[config.mk]
export PLATFORM = ihp-sg13g2
export DESIGN_NAME = wb_port_arbiter_flat
export DESIGN_NICKNAME = d
export VERILOG_FILES = /design/src/rtl/wb_port_arbiter_if.sv /design/src/rtl/wb_port_arbiter.sv /design/src/flat_wrapper.sv
export SDC_FILE = /design/constraint.sdc
export NUM_CORES = 1
export LEC_CHECK = 0
export BUFFER_PORTS_ARGS = -buffer_cell sg13g2_buf_4
export CAP_MARGIN = 10
export CORE_MARGIN = 24
export CORE_UTILIZATION = 42
export DETAILED_ROUTE_END_ITERATION = 7
export PLACE_DENSITY_LB_ADDON = 0.15
export SYNTH_ARGS = -nofsm -noshare
export SYNTH_HDL_FRONTEND = slang
export SYNTH_SLANG_ARGS = --single-unit
[constraint.sdc]
create_clock -name clk -period 1.4 [get_ports clk]
set_input_delay 0.28 -clock clk [delete_from_list [all_inputs] [get_ports clk]]
set_output_delay 0.28 -clock clk [all_outputs]
set_load 0.1 [all_outputs]
[src/rtl/wb_port_arbiter_if.sv]
// Bundles the writeback, MDU handshake, register-file and hazard-query signals
// of the writeback port arbiter into a single interface.
interface wb_port_arbiter_if #(
  parameter int XLEN = 32
);
  logic            RegWriteW;
  logic [4:0]      rdW;
  logic [XLEN-1:0] ResultW;
  logic            mdu_valid;
  logic            mdu_ready;
  logic [4:0]      mdu_rd;
  logic [XLEN-1:0] mdu_data;
  logic            rf_we;
  logic [4:0]      rf_rd;
  logic [XLEN-1:0] rf_wd;
  logic [4:0]      rs1_q;
  logic [4:0]      rs2_q;
  logic            rs1_pending;
  logic            rs2_pending;
  logic            stall_req;

  modport master (
    output RegWriteW, rdW, ResultW, mdu_valid, mdu_rd, mdu_data, rs1_q, rs2_q,
    input  mdu_ready, rf_we, rf_rd, rf_wd, rs1_pending, rs2_pending, stall_req
  );

  modport slave (
    input  RegWriteW, rdW, ResultW, mdu_valid, mdu_rd, mdu_data, rs1_q, rs2_q,
    output mdu_ready, rf_we, rf_rd, rf_wd, rs1_pending, rs2_pending, stall_req
  );
endinterface

[src/rtl/wb_port_arbiter.sv]
// Shares the register-file write port between the pipeline writeback stage (absolute
// priority) and a small FIFO of MDU results that drain into otherwise idle slots.
module wb_port_arbiter #(
  parameter int XLEN         = 32,
  parameter int DEPTH        = 2,
  parameter int STARVE_LIMIT = 4
) (
  input logic               clk,
  input logic               reset,
  wb_port_arbiter_if.slave  bus
);
  localparam int PW = (DEPTH > 1) ? $clog2(DEPTH) : 1;
  localparam int CW = $clog2(DEPTH) + 1;
  localparam int WW = $clog2(STARVE_LIMIT + 1);

  typedef enum logic [1:0] {IDLE, WAIT, STALL} state_t;

  state_t          state, stateNext;
  logic [WW-1:0]   waitCnt, waitCntNext;
  logic [4:0]      rdMem   [DEPTH];
  logic [XLEN-1:0] dataMem [DEPTH];
  logic [DEPTH-1:0] validBits, occBits;
  logic [PW-1:0]   headPtr, tailPtr;
  logic [CW-1:0]   count, countNext;

  logic pipeWr, headOcc, headValid, pop, blocked, ready, accept, push;
  logic rs1Hit, rs2Hit;

  assign pipeWr    = bus.RegWriteW & (bus.rdW != 5'd0);
  assign headOcc   = (count != '0);
  assign headValid = headOcc & validBits[headPtr];
  // A squashed head leaves silently even while the pipeline owns the port.
  assign pop       = headOcc & (~validBits[headPtr] | ~pipeWr);
  assign blocked   = headValid & pipeWr;
  assign ready     = (count < CW'(DEPTH));
  assign accept    = bus.mdu_valid & ready;
  assign push      = accept & (bus.mdu_rd != 5'd0);

  assign bus.mdu_ready = ready;
  assign bus.stall_req = (state == STALL);

  always_comb begin
    bus.rf_we = 1'b0;
    bus.rf_rd = 5'd0;
    bus.rf_wd = '0;
    if (pipeWr) begin
      bus.rf_we = 1'b1;
      bus.rf_rd = bus.rdW;
      bus.rf_wd = bus.ResultW;
    end else if (headValid) begin
      bus.rf_we = 1'b1;
      bus.rf_rd = rdMem[headPtr];
      bus.rf_wd = dataMem[headPtr];
    end
  end

  always_comb begin
    rs1Hit = 1'b0;
    rs2Hit = 1'b0;
    for (int i = 0; i < DEPTH; i++) begin
      if (occBits[i] && validBits[i] && rdMem[i] == bus.rs1_q) rs1Hit = 1'b1;
      if (occBits[i] && validBits[i] && rdMem[i] == bus.rs2_q) rs2Hit = 1'b1;
    end
  end

  assign bus.rs1_pending = rs1Hit & (bus.rs1_q != 5'd0);
  assign bus.rs2_pending = rs2Hit & (bus.rs2_q != 5'd0);

  always_comb begin
    countNext = count;
    if (push && !pop)      countNext = count + CW'(1);
    else if (!push && pop) countNext = count - CW'(1);
  end

  // Payload storage needs no reset; occupancy and valid bits gate every use of it.
  always_ff @(posedge clk) begin
    if (push) begin
      rdMem[tailPtr]   <= bus.mdu_rd;
      dataMem[tailPtr] <= bus.mdu_data;
    end
  end

  // Queue bookkeeping; the tail slot is never occupied when pushed, so the squash
  // loop and the push never touch the same valid bit.
  always_ff @(posedge clk or posedge reset) begin
    if (reset) begin
      headPtr   <= '0;
      tailPtr   <= '0;
      count     <= '0;
      validBits <= '0;
      occBits   <= '0;
    end else begin
      for (int i = 0; i < DEPTH; i++) begin
        if (pipeWr && occBits[i] && rdMem[i] == bus.rdW) validBits[i] <= 1'b0;
      end
      if (pop) begin
        occBits[headPtr]   <= 1'b0;
        validBits[headPtr] <= 1'b0;
        headPtr            <= headPtr + PW'(1);
      end
      if (push) begin
        occBits[tailPtr]   <= 1'b1;
        validBits[tailPtr] <= 1'b1;
        tailPtr            <= tailPtr + PW'(1);
      end
      count <= countNext;
    end
  end

  // Starvation tracking state register.
  always_ff @(posedge clk or posedge reset) begin
    if (reset) begin
      state   <= IDLE;
      waitCnt <= '0;
    end else begin
      state   <= stateNext;
      waitCnt <= waitCntNext;
    end
  end

  always_comb begin
    stateNext   = state;
    waitCntNext = waitCnt;
    case (state)
      IDLE: begin
        waitCntNext = '0;
        if (push) stateNext = WAIT;
      end
      WAIT: begin
        if (pop) begin
          waitCntNext = '0;
          if (countNext == '0) stateNext = IDLE;
        end else if (blocked) begin
          waitCntNext = waitCnt + WW'(1);
          if (waitCnt + WW'(1) >= WW'(STARVE_LIMIT)) stateNext = STALL;
        end
      end
      STALL: begin
        if (pop) begin
          waitCntNext = '0;
          stateNext   = (countNext == '0) ? IDLE : WAIT;
        end
      end
      default: begin
        stateNext   = IDLE;
        waitCntNext = '0;
      end
    endcase
  end
endmodule
[src/flat_wrapper.sv]
// flat-port wrapper written by rule: the top's interface ports become plain ports
module wb_port_arbiter_flat 
#(
  parameter int XLEN         = 32,
  parameter int DEPTH        = 2,
  parameter int STARVE_LIMIT = 4
)
  (clk, reset, bus_RegWriteW, bus_rdW, bus_ResultW, bus_mdu_valid, bus_mdu_rd, bus_mdu_data, bus_rs1_q, bus_rs2_q, bus_mdu_ready, bus_rf_we, bus_rf_rd, bus_rf_wd, bus_rs1_pending, bus_rs2_pending, bus_stall_req);
  wb_port_arbiter_if #(.XLEN(XLEN)) bus_i ();
  input logic clk;
  input logic reset;
  input wire logic [$bits(bus_i.RegWriteW)-1:0] bus_RegWriteW;
  input wire logic [$bits(bus_i.rdW)-1:0] bus_rdW;
  input wire logic [$bits(bus_i.ResultW)-1:0] bus_ResultW;
  input wire logic [$bits(bus_i.mdu_valid)-1:0] bus_mdu_valid;
  input wire logic [$bits(bus_i.mdu_rd)-1:0] bus_mdu_rd;
  input wire logic [$bits(bus_i.mdu_data)-1:0] bus_mdu_data;
  input wire logic [$bits(bus_i.rs1_q)-1:0] bus_rs1_q;
  input wire logic [$bits(bus_i.rs2_q)-1:0] bus_rs2_q;
  output wire logic [$bits(bus_i.mdu_ready)-1:0] bus_mdu_ready;
  output wire logic [$bits(bus_i.rf_we)-1:0] bus_rf_we;
  output wire logic [$bits(bus_i.rf_rd)-1:0] bus_rf_rd;
  output wire logic [$bits(bus_i.rf_wd)-1:0] bus_rf_wd;
  output wire logic [$bits(bus_i.rs1_pending)-1:0] bus_rs1_pending;
  output wire logic [$bits(bus_i.rs2_pending)-1:0] bus_rs2_pending;
  output wire logic [$bits(bus_i.stall_req)-1:0] bus_stall_req;
  assign bus_i.RegWriteW = bus_RegWriteW;
  assign bus_i.rdW = bus_rdW;
  assign bus_i.ResultW = bus_ResultW;
  assign bus_i.mdu_valid = bus_mdu_valid;
  assign bus_i.mdu_rd = bus_mdu_rd;
  assign bus_i.mdu_data = bus_mdu_data;
  assign bus_i.rs1_q = bus_rs1_q;
  assign bus_i.rs2_q = bus_rs2_q;
  assign bus_mdu_ready = bus_i.mdu_ready;
  assign bus_rf_we = bus_i.rf_we;
  assign bus_rf_rd = bus_i.rf_rd;
  assign bus_rf_wd = bus_i.rf_wd;
  assign bus_rs1_pending = bus_i.rs1_pending;
  assign bus_rs2_pending = bus_i.rs2_pending;
  assign bus_stall_req = bus_i.stall_req;
  wb_port_arbiter #(.XLEN(XLEN), .DEPTH(DEPTH), .STARVE_LIMIT(STARVE_LIMIT)) u_core (.clk(clk), .reset(reset), .bus(bus_i));
endmodule
== Word-level counts from Yosys, hierarchy flattened ==
Memory sizes are Yosys's and may differ from the RTL's.
Cells that the tools add are included.

* Flip-flop bits (word level): 13
* Bits in latches: 0
* Bits in writable memories: 74
* Memory bits (read-only): 0
* Input bits: 88
* Output and inout port bits: 42
* Memories kept: 2

* Add/sub/neg operators: 5
* $mul: 0
* Div/mod/pow operators: 0
* Order comparisons: 6
* Equal/unequal tests: 13
* Shifts and indexed selects: 0
* Mux-type cells: 38
* Bitwise operators: 16
* Reductions and logical operators: 25

{| class="wikitable"
|+ Memory list
! memory !! words !! width !! read ports !! clocked after memory_dff !! wr ports !! RTL line !! RTL
|-
| u_core.dataMem || 2 || 32 || 1 || 0 || 1 || wb_port_arbiter.sv:21 || <nowiki>logic [XLEN-1:0] dataMem [DEPTH];</nowiki>
|-
| u_core.rdMem || 2 || 5 || 3 || 0 || 1 || wb_port_arbiter.sv:20 || <nowiki>logic [4:0] rdMem [DEPTH];</nowiki>
|}

{| class="wikitable"
|+ Operator list
! cell !! number
|-
| 32-bit two-way mux || 2
|-
| 5-bit equality test || 6
|-
| 2-bit two-way mux || 12
|-
| 5-bit nonzero test || 4
|-
| 1-bit two-way mux || 15
|-
| 1-bit logical AND || 14
|-
| 5-bit two-way mux || 2
|-
| 3-bit two-way mux || 3
|-
| 1-bit bitwise AND || 8
|-
| 3-bit by 1-bit != test with 1-bit output, second input constant || 2
|-
| 2-bit case mux with 3 select lines || 1
|-
| 3-bit case mux with 2 select lines || 1
|-
| 5-bit AND reduction || 1
|-
| 2-bit bitwise AND || 2
|-
| 2-bit logical NOT || 2
|-
| 1-bit by 2-bit less-than comparator with 1-bit output, second input constant || 2
|-
| 2-bit by 1-bit != test with 1-bit output, second input constant || 2
|-
| 2-bit bitwise OR || 2
|-
| 3-bit by 1-bit adder with 3-bit output, second input constant || 1
|-
| 3-bit >= comparator, second input constant || 1
|-
| 3-bit != test, second input constant || 1
|-
| 1-bit adder, second input constant || 2
|-
| 2-bit by 1-bit adder with 2-bit output, second input constant || 1
|-
| 1-bit demux with 1-bit select || 2
|-
| other kinds (11) || 14
|}

== Longest topological paths before layout ==
Gate-level depths: netlist of the first run.

* Word-level depth: 12
* Depth in mapped cells: 8

== Worst setup path after synthesis of the first run ==
No wires, ideal clock.

* Kind: in2out
* Start point: input port bus_rdW[2]
* End point: output port bus_rf_we
* Arrival: 1.352 ns
* Path slack: -0.232 ns
* Cell stages on the path: 5
* Path buffers: 2
* Cell sequence: nor4_1 -> a21oi_1 -> buf_1 -> buf_1 -> nand2b_1

* Word-level cells in the longest chain between the ends: 3

{| class="wikitable"
|+ RTL lines
! item !! RTL line !! RTL
|-
| start: declaration || flat_wrapper.sv:13 || <nowiki>input wire logic [$bits(bus_i.rdW)-1:0] bus_rdW;</nowiki>
|-
| 5-bit nonzero test || wb_port_arbiter.sv:29 || <nowiki>assign pipeWr = bus.RegWriteW & (bus.rdW != 5'd0);</nowiki>
|-
| 1-bit bitwise AND || wb_port_arbiter.sv:29 ||
|-
| 1-bit two-way mux || wb_port_arbiter.sv:46 || <nowiki>if (pipeWr) begin</nowiki>
|-
| end: declaration || flat_wrapper.sv:21 || <nowiki>output wire logic [$bits(bus_i.rf_we)-1:0] bus_rf_we;</nowiki>
|}

Every way passes these cells.

== Worst setup path after layout of the first run ==
* Start point: register u_core.headPtr
* End point: output port bus_rf_wd[14]

* Word-level cells in the longest chain between the ends: 5

{| class="wikitable"
|+ RTL lines
! item !! RTL line !! RTL
|-
| start: declaration || wb_port_arbiter.sv:23 || <nowiki>logic [PW-1:0] headPtr, tailPtr;</nowiki>
|-
| start signal: assignment || wb_port_arbiter.sv:99 || <nowiki>headPtr <= headPtr + PW'(1);</nowiki>
|-
| 1-bit two-way mux (implied by the code) (2 in a row) || wb_port_arbiter.sv:31 || <nowiki>assign headValid = headOcc & validBits[headPtr];</nowiki>
|-
| 1-bit bitwise AND || wb_port_arbiter.sv:31 ||
|-
| 32-bit two-way mux * || wb_port_arbiter.sv:50 || <nowiki>end else if (headValid) begin</nowiki>
|-
| 32-bit two-way mux * || wb_port_arbiter.sv:46 ||
|-
| end: declaration || flat_wrapper.sv:23 || <nowiki>output wire logic [$bits(bus_i.rf_wd)-1:0] bus_rf_wd;</nowiki>
|}

Every way passes the cells marked *; elsewhere a longest branch is shown, timed or not. The select of a mux whose other input is x is not followed.

==> out/qor.csv, run 1 <==
metric,value,unit
synth-seq-cells,87,
grt_busiest_layer,Metal2,
clk_latency,290,ps
cts_tree,built,
crit_fanout,7,
seq_area_frac_synth,48.68,%
grt_max_degree,17,
critPathCaptureType,primary output,
route.detailed.drc,0,
p_per_area,1062,nW/um^2
place_area,11750,um^2
post-route-period-util,111.9,%
required,1120,ps
syn_inst,469,
reg2regPathDepth,12,
fin_ws,-166.7,ps
grt_util_metal3,11.75,%
first_global_vias,4563,
path_class,flip-flop to primary output,
wl_per_cell,28.44,um
cp_data_arrival_time,1290,ps
taps,0,
outcome,"complete, but fails checks",
min_period,1567,ps
grtUsagemetal4,0.2067,%
wl_metal2,12680,um
skew,5.743,ps
fp.dieH,192.4,um
antenna_cells,0,
clock_path_buffers,2,
grt_first_pass_wirelength,32870,um
numCtsBuffers,17,
hold_violations,0,
slew_headroom,91.61,%
overflow,0,
core_area,20140,um^2
clkTransAtPathRegs,30,ps
place.detailed.hpwl,16160,um
syn_area,8754,um^2
vdd_ir_drop_max,0.01599,V
rows,37,
ctsHoldBuffers,0,
worst_hold_slack,180.5,ps
p_comb_share,47.5,%
metal4_length,360,um
utilization,72.17,%
whs_path_depth,2,
wirelength,22070,um
port-buffer-count,129,
rsz0062_at_grt,yes,
die_w,192.4,um
antenna_found_initial,0,
h-tree-depth,4,
first_iter_violations,238,
route.metal3.wl,9029,um
ant_nets,0,
post-place-ws,-193.7,ps
postSynthAreaPerCell,18.67,um^2
fin_area,14540,um^2
gp_congestion,0.5644,
grt_use_total,7.942,%
setup_violations,45,
switching_share,30.78,%
yosysUniqueCellTypes,31,
cts_root_buf,buf_8,
io_pins,130,
die_area,37010,um^2
p_leak,517.3,nW
drv_fanout,1,
intPower,10.69,mW
yosysWarnings,1,
initial_core_util,43.47,%
p_switching,4.753,mW
violations,"max-fanout violations, negative setup slack",
finalMaxSlewViolations,0,
dr.pass1.iters,4,
drive_above_1_share,39.56,%
fmax,638.3,MHz
drv_cap,0,
viasPerCell,5.536,
power_frac_seq,36.1,%
syn2layout_area_growth,66.03,%
cts_sinks,87,
metal2_usage,20.83,%
hold_class,primary input to flip-flop,
p_clk_share,16.5,%
worst_pin_slew,210.3,ps
vias,4296,
final_nets,857,
startpoint_type,flip-flop,
-- final cells by class --
cell class | instances | area, um^2
clock buffer | 17 | 749.3
clock inverter | 9 | 48.99
fill | 839 | 5605
inverter | 9 | 50.80
multi-input combinational | 327 | 4520
sequential | 87 | 4278
tie | 74 | 537.1
timing repair buffer | 253 | 4351
-- worst paths after layout --
path	start	endpoint	slack, ps
min in group asynchronous	reset	u_core.waitCnt[1]	360
max in group asynchronous	reset	u_core.validBits[0]	790
hold / removal	bus_mdu_data[28]	u_core.dataMem[0][28]	180
hold reg to reg	u_core.tailPtr	u_core.tailPtr	290
setup reg to reg	u_core.headPtr	u_core.waitCnt[2]	-60
setup / recovery	u_core.headPtr	bus_rf_wd[14]	-170
-- synth_stat cells --
cell type  count  area (um^2)
buf_4          4        58.06
buf_2          3        27.22
nand2_1        7        50.80
nand3_1        2        18.14
xnor2_1        7        101.6
nor2_1         2        14.52
buf_8          1        23.59
tiehi          1        7.258
or3_1          2        25.40
buf_16         1        45.36
mux2_1        75         1361
nor2b_1        1        9.072
o21ai_1       11        99.79
xor2_1        27        391.9
and2_1        40        362.9
a221oi_1       1        14.52
nor2_2         1        10.89
nand3b_1       1        12.70
a22oi_1        4        43.39
nor4_1        10        108.9
a21o_1        39        495.3
or2_1          2        18.14
nand2b_1       8        72.58
dfrbpq_1      87         4262
or4_1          1        14.52
nand4_1        6        65.32
buf_1         36        261.3
and3_1         1        12.70
nor3_1        39        353.8
a21oi_1       40        362.9
inv_1          9        48.99
-- metal layers --
metal   vias up  part of all wire (%)
Metal2     1984                    57
Metal5        -                     0
Metal3       64                    41
Metal1     2248                     -
Metal4        0                   1.6
-- sequential cells by signal, summed over array words and instances (netlist names) --
signal	count
u_core.dataMem	64
u_core.rdMem	10
u_core.waitCnt	3
u_core.count	2
u_core.occBits	2
u_core.state	2
u_core.validBits	2
u_core.headPtr	1
u_core.tailPtr	1
-- critical path: stages, from the launching register on --
cell and delay (ps):
dfrbpq_2 200, nand2b_2 130, nand2_2 60, nand2_2 90, buf_8 120, buf_16 90, nor3_2 80, a21o_2 120
buf_16 100
-- cell usage in the layout (no fill, tap or decap), types with 2 or more instances in the layout --
cell and instances:
nand4_1 6, xor2_1 27, nand2_2 4, nand2b_1 7
buf_2 15, a21oi_1 21, xnor2_1 7, buf_8 31
nand2_1 3, a21oi_2 19, buf_4 102, nor3_2 34
nor2_1 2, or2_2 2, nor4_2 6, dfrbpq_1 78
nor4_1 4, inv_1 17, and2_1 40, or3_1 2
nand3_1 2, buf_1 73, a21o_1 6, a22oi_1 4
tiehi 74, nor3_1 5, buf_16 49, o21ai_1 11
dfrbpq_2 9, a21o_2 33, mux2_1 75
-- power by group through the flow --
stage	sequential [mW]	combinational (mW)	clock, mW
global route	5.67	7.76	2.68
floorplan	5.32	3.91	0
CTS	5.57	6.79	2.57
finish	5.57	7.33	2.54
global placement	5.57	5.19	0
detailed placement	5.62	5.24	0
-- logic make-up (layout without fill, tap and decap cells) --
kind of cell | count (synthesis) | after routing | synth area share [%]
buffers and inverters | 54 | 288 | 5.306
flip-flops | 87 | 87 | 48.68
XOR/XNOR | 34 | 34 | 5.637
other | 1 | 74 | 0.08290
multiplexers | 75 | 75 | 15.54
AO/OA/AOI/OAI | 95 | 95 | 11.60
AND/OR/NAND/NOR | 123 | 123 | 13.14
-- stage by stage --
step                      std cells  TNS [ps]  power [mW]
after global placement          710     -3536       10.76
after detailed placement        710     -4608       10.86
after floorplan                 542    -454.0       9.225
after CTS                       772     -6151       14.93
after global routing            776     -9521       16.10
final                           776     -5534       15.44
-- repair_timing --
| item | in CTS | in global routing |
|---|---|---|
| endpoints found under the setup margin | 40 | 50 |
| setup buffers | 36 | 14 |
| resized for setup | 134 | 43 |
| pin swaps | 14 | 27 |
Power figures use the tool's default switching activity.
==> run 2, diff against run 1 <==
--- a/config.mk
+++ b/config.mk
@@ -7,7 +7,6 @@
 export LEC_CHECK = 0
 export BUFFER_PORTS_ARGS = -buffer_cell sg13g2_buf_4
 export CAP_MARGIN = 10
-export CORE_MARGIN = 24
 export CORE_UTILIZATION = 42
 export DETAILED_ROUTE_END_ITERATION = 7
 export PLACE_DENSITY_LB_ADDON = 0.15
==> run 2 against run 1 <==
Net effect:
- the flow still finishes with violations (max-fanout violations, negative setup slack)
- flip-flop and latch count did not move
- die area fell by 13%
- clock power barely moved
- critical endpoint is now bus_rf_wd[25]
- critical path type is now primary input to primary output
- design area rose by 3.5%
- largest cell class is now non-clock buffers
- first-iteration DRC count fell by 21%
- global-route usage rose by 1.1 points
- highest routed layer unchanged
- wire length fell by 0.49%
==> out/qor.csv, run 2 (synthesized netlist as in run 1, its figures left out) <==
metric,value,unit,change
rows,37,,unchanged
drive_above_1_share,43.10,%,+3.5 points
utilization,74.67,%,+2.5 points
route.detailed.drc,0,,unchanged
violations,"max-fanout violations, negative setup slack",,
seqCellArea,4278,um^2,unchanged
cts_sinks,87,,unchanged
cp_data_arrival_time,1370,ps,+80 ps
critical_path.top_delay_family,buffers and inverters,,
io_pins,130,,unchanged
fp.dieH,179.4,um,-6.8%
fin_ws,-248.1,ps,-81.41 ps
clock_path_buffers,2,,unchanged
cts_root_buf,buf_8,,
syn2layout_area_growth,71.77,%,
clk_latency,300,ps,about the same
startpoint_type,primary input,,
grt_max_degree,17,,unchanged
setup_violations,41,,-8.9%
largest_register,u_core.dataMem,,
final_nets,856,,-0.12%
clkTransAtPathRegs,30,ps,about the same
crit_top_cell,buf_16,,
final_cell_mix,"buf_4 (94), dfrbpq_1 (78), mux2_1 (75), tiehi (74), buf_16 (57)",,
multi_input_area,4572,um^2,+1.2%
p_per_area,1041,nW/um^2,-2.0%
die_area,32180,um^2,-13%
overflow,0,,unchanged
antenna_cells,0,,unchanged
post-route-period-util,117.7,%,+5.8 points
crit_buf_inv,5,,+2
drv_cap,0,,unchanged
hold_violations,0,,unchanged
worst_pin_slew,237.1,ps,+26.75 ps
skew,19.03,ps,+13.29 ps
slew_headroom,90.55,%,-1.1 points
die_w,179.4,um,-6.8%
ctsHoldBuffers,0,,unchanged
initial_core_util,43.47,%,unchanged
dr.pass1.iters,4,,unchanged
grt_use_total,9.013,%,+1.1 points
hold_class,primary input to flip-flop,,
viasPerCell,5.641,,+1.9%
finalSetupTns,-7739,ps,-2205 ps
final.fill_count,761,,-9.3%
port-buffer-count,129,,unchanged
rsz0062_at_grt,yes,,
numCtsBuffers,17,,unchanged
grt_first_pass_wirelength,32930,um,+0.17%
wl_per_cell,28.34,um,-0.37%
cts_tree,built,,
first_global_vias,4767,,+4.5%
vdd_ir_drop_max,0.02273,V,+42%
largest_register_ffs,64,,unchanged
p_leak,511.6,nW,-1.1%
finalMaxSlewViolations,0,,unchanged
cp_slowest_cell,nor4_2,,
crit_fanout,6,,-1
largestRegisters,"u_core.dataMem x64, u_core.rdMem x10, u_core.waitCnt x3",,
place.detailed.hpwl,15810,um,-2.2%
critPathCaptureType,primary output,,
place_area,11810,um^2,+0.51%
core_area,20140,um^2,unchanged
crit_path_cell_trace,"buf_16, nor4_2, buf_1, a21oi_2, buf_8, buf_2, nor3_2, a21o_2, buf_16",,
path_class,primary input to primary output,,
vias,4372,,+1.8%
fmax,606.8,MHz,-4.9%
ant_nets,0,,unchanged
gp_congestion,0.5367,,-4.9%
drv_fanout,1,,unchanged
min_period,1648,ps,+81.41 ps
wirelength,21960,um,-0.49%
fin_area,15040,um^2,+3.5%
worst_hold_slack,171.0,ps,-9.460 ps
taps,0,,unchanged
layout_commonest_cell,buf_4,,
crit_path_max_incr_delay,220,ps,+20 ps
first_iter_violations,189,,-21%
outcome,"complete, but fails checks",,
antenna_found_initial,0,,unchanged
required,1120,ps,about the same
h-tree-depth,4,,unchanged
-- run 2: cell count changes in the layout (fill, tap and decap cells not counted), sizes merged --
| cell | change |
|---|---|
| buf | -1 |
-- run 2: final cells by class --
class	count	area share, %
Clock buffer	17	4.983
Sequential cell	87	28.45
Tie cell	74	3.571
Timing Repair Buffer	252	31.90
Clock inverter	9	0.3258
Multi-Input combinational cell	327	30.41
Inverter	9	0.3620
-- run 2: timing repair --
action                                 CTS  global route
endpoints found under the hold margin    0             0
setup buffers                           39            11
pin swaps                               22            38
setup endpoints to repair               40            50
resized for setup                      154            78
-- run 2: metal layers --
metal	GRT usage, %	part of all wire, %	up-vias	wire [um]
Metal1	-	-	2244	-
Metal4	0.3647	3.6	0	793
Metal3	12.50	38	123	8310
Metal5	0	0	-	0
Metal2	24.53	59	2005	12860
-- run 2: power by group --
part	internal, mW	switching, mW
clock	1.73	0.801
sequential	5.06	0.547
combinational	4.02	3.50
total	10.8	4.85
-- run 2: worst paths after layout --
check / from / endpoint / slack (ps) / depth (start not counted)
hold reg to reg: u_core.tailPtr / u_core.tailPtr / 310 / 1
min in group asynchronous: reset / u_core.state[1] / 310 / 2
setup / recovery: bus_rdW[0] / bus_rf_wd[25] / -250 / 9
hold / removal: bus_mdu_data[21] / u_core.dataMem[1][21] / 170 / 2
max in group asynchronous: reset / u_core.validBits[1] / 770 / 3
setup reg to reg: u_core.headPtr / u_core.state[0] / -130 / 17
-- run 2: per-stage QoR --
stage / total power, mW / instances / worst slack [ps]
5_1_grt: 16.34 / 775 / -296.7
4_1_cts: 15.08 / 779 / -144.6
3_5_place_dp: 10.90 / 714 / -175.7
3_3_place_gp: 10.76 / 714 / -157.9
2_1_floorplan: 9.225 / 542 / -152.7
6_report: 15.66 / 775 / -248.1
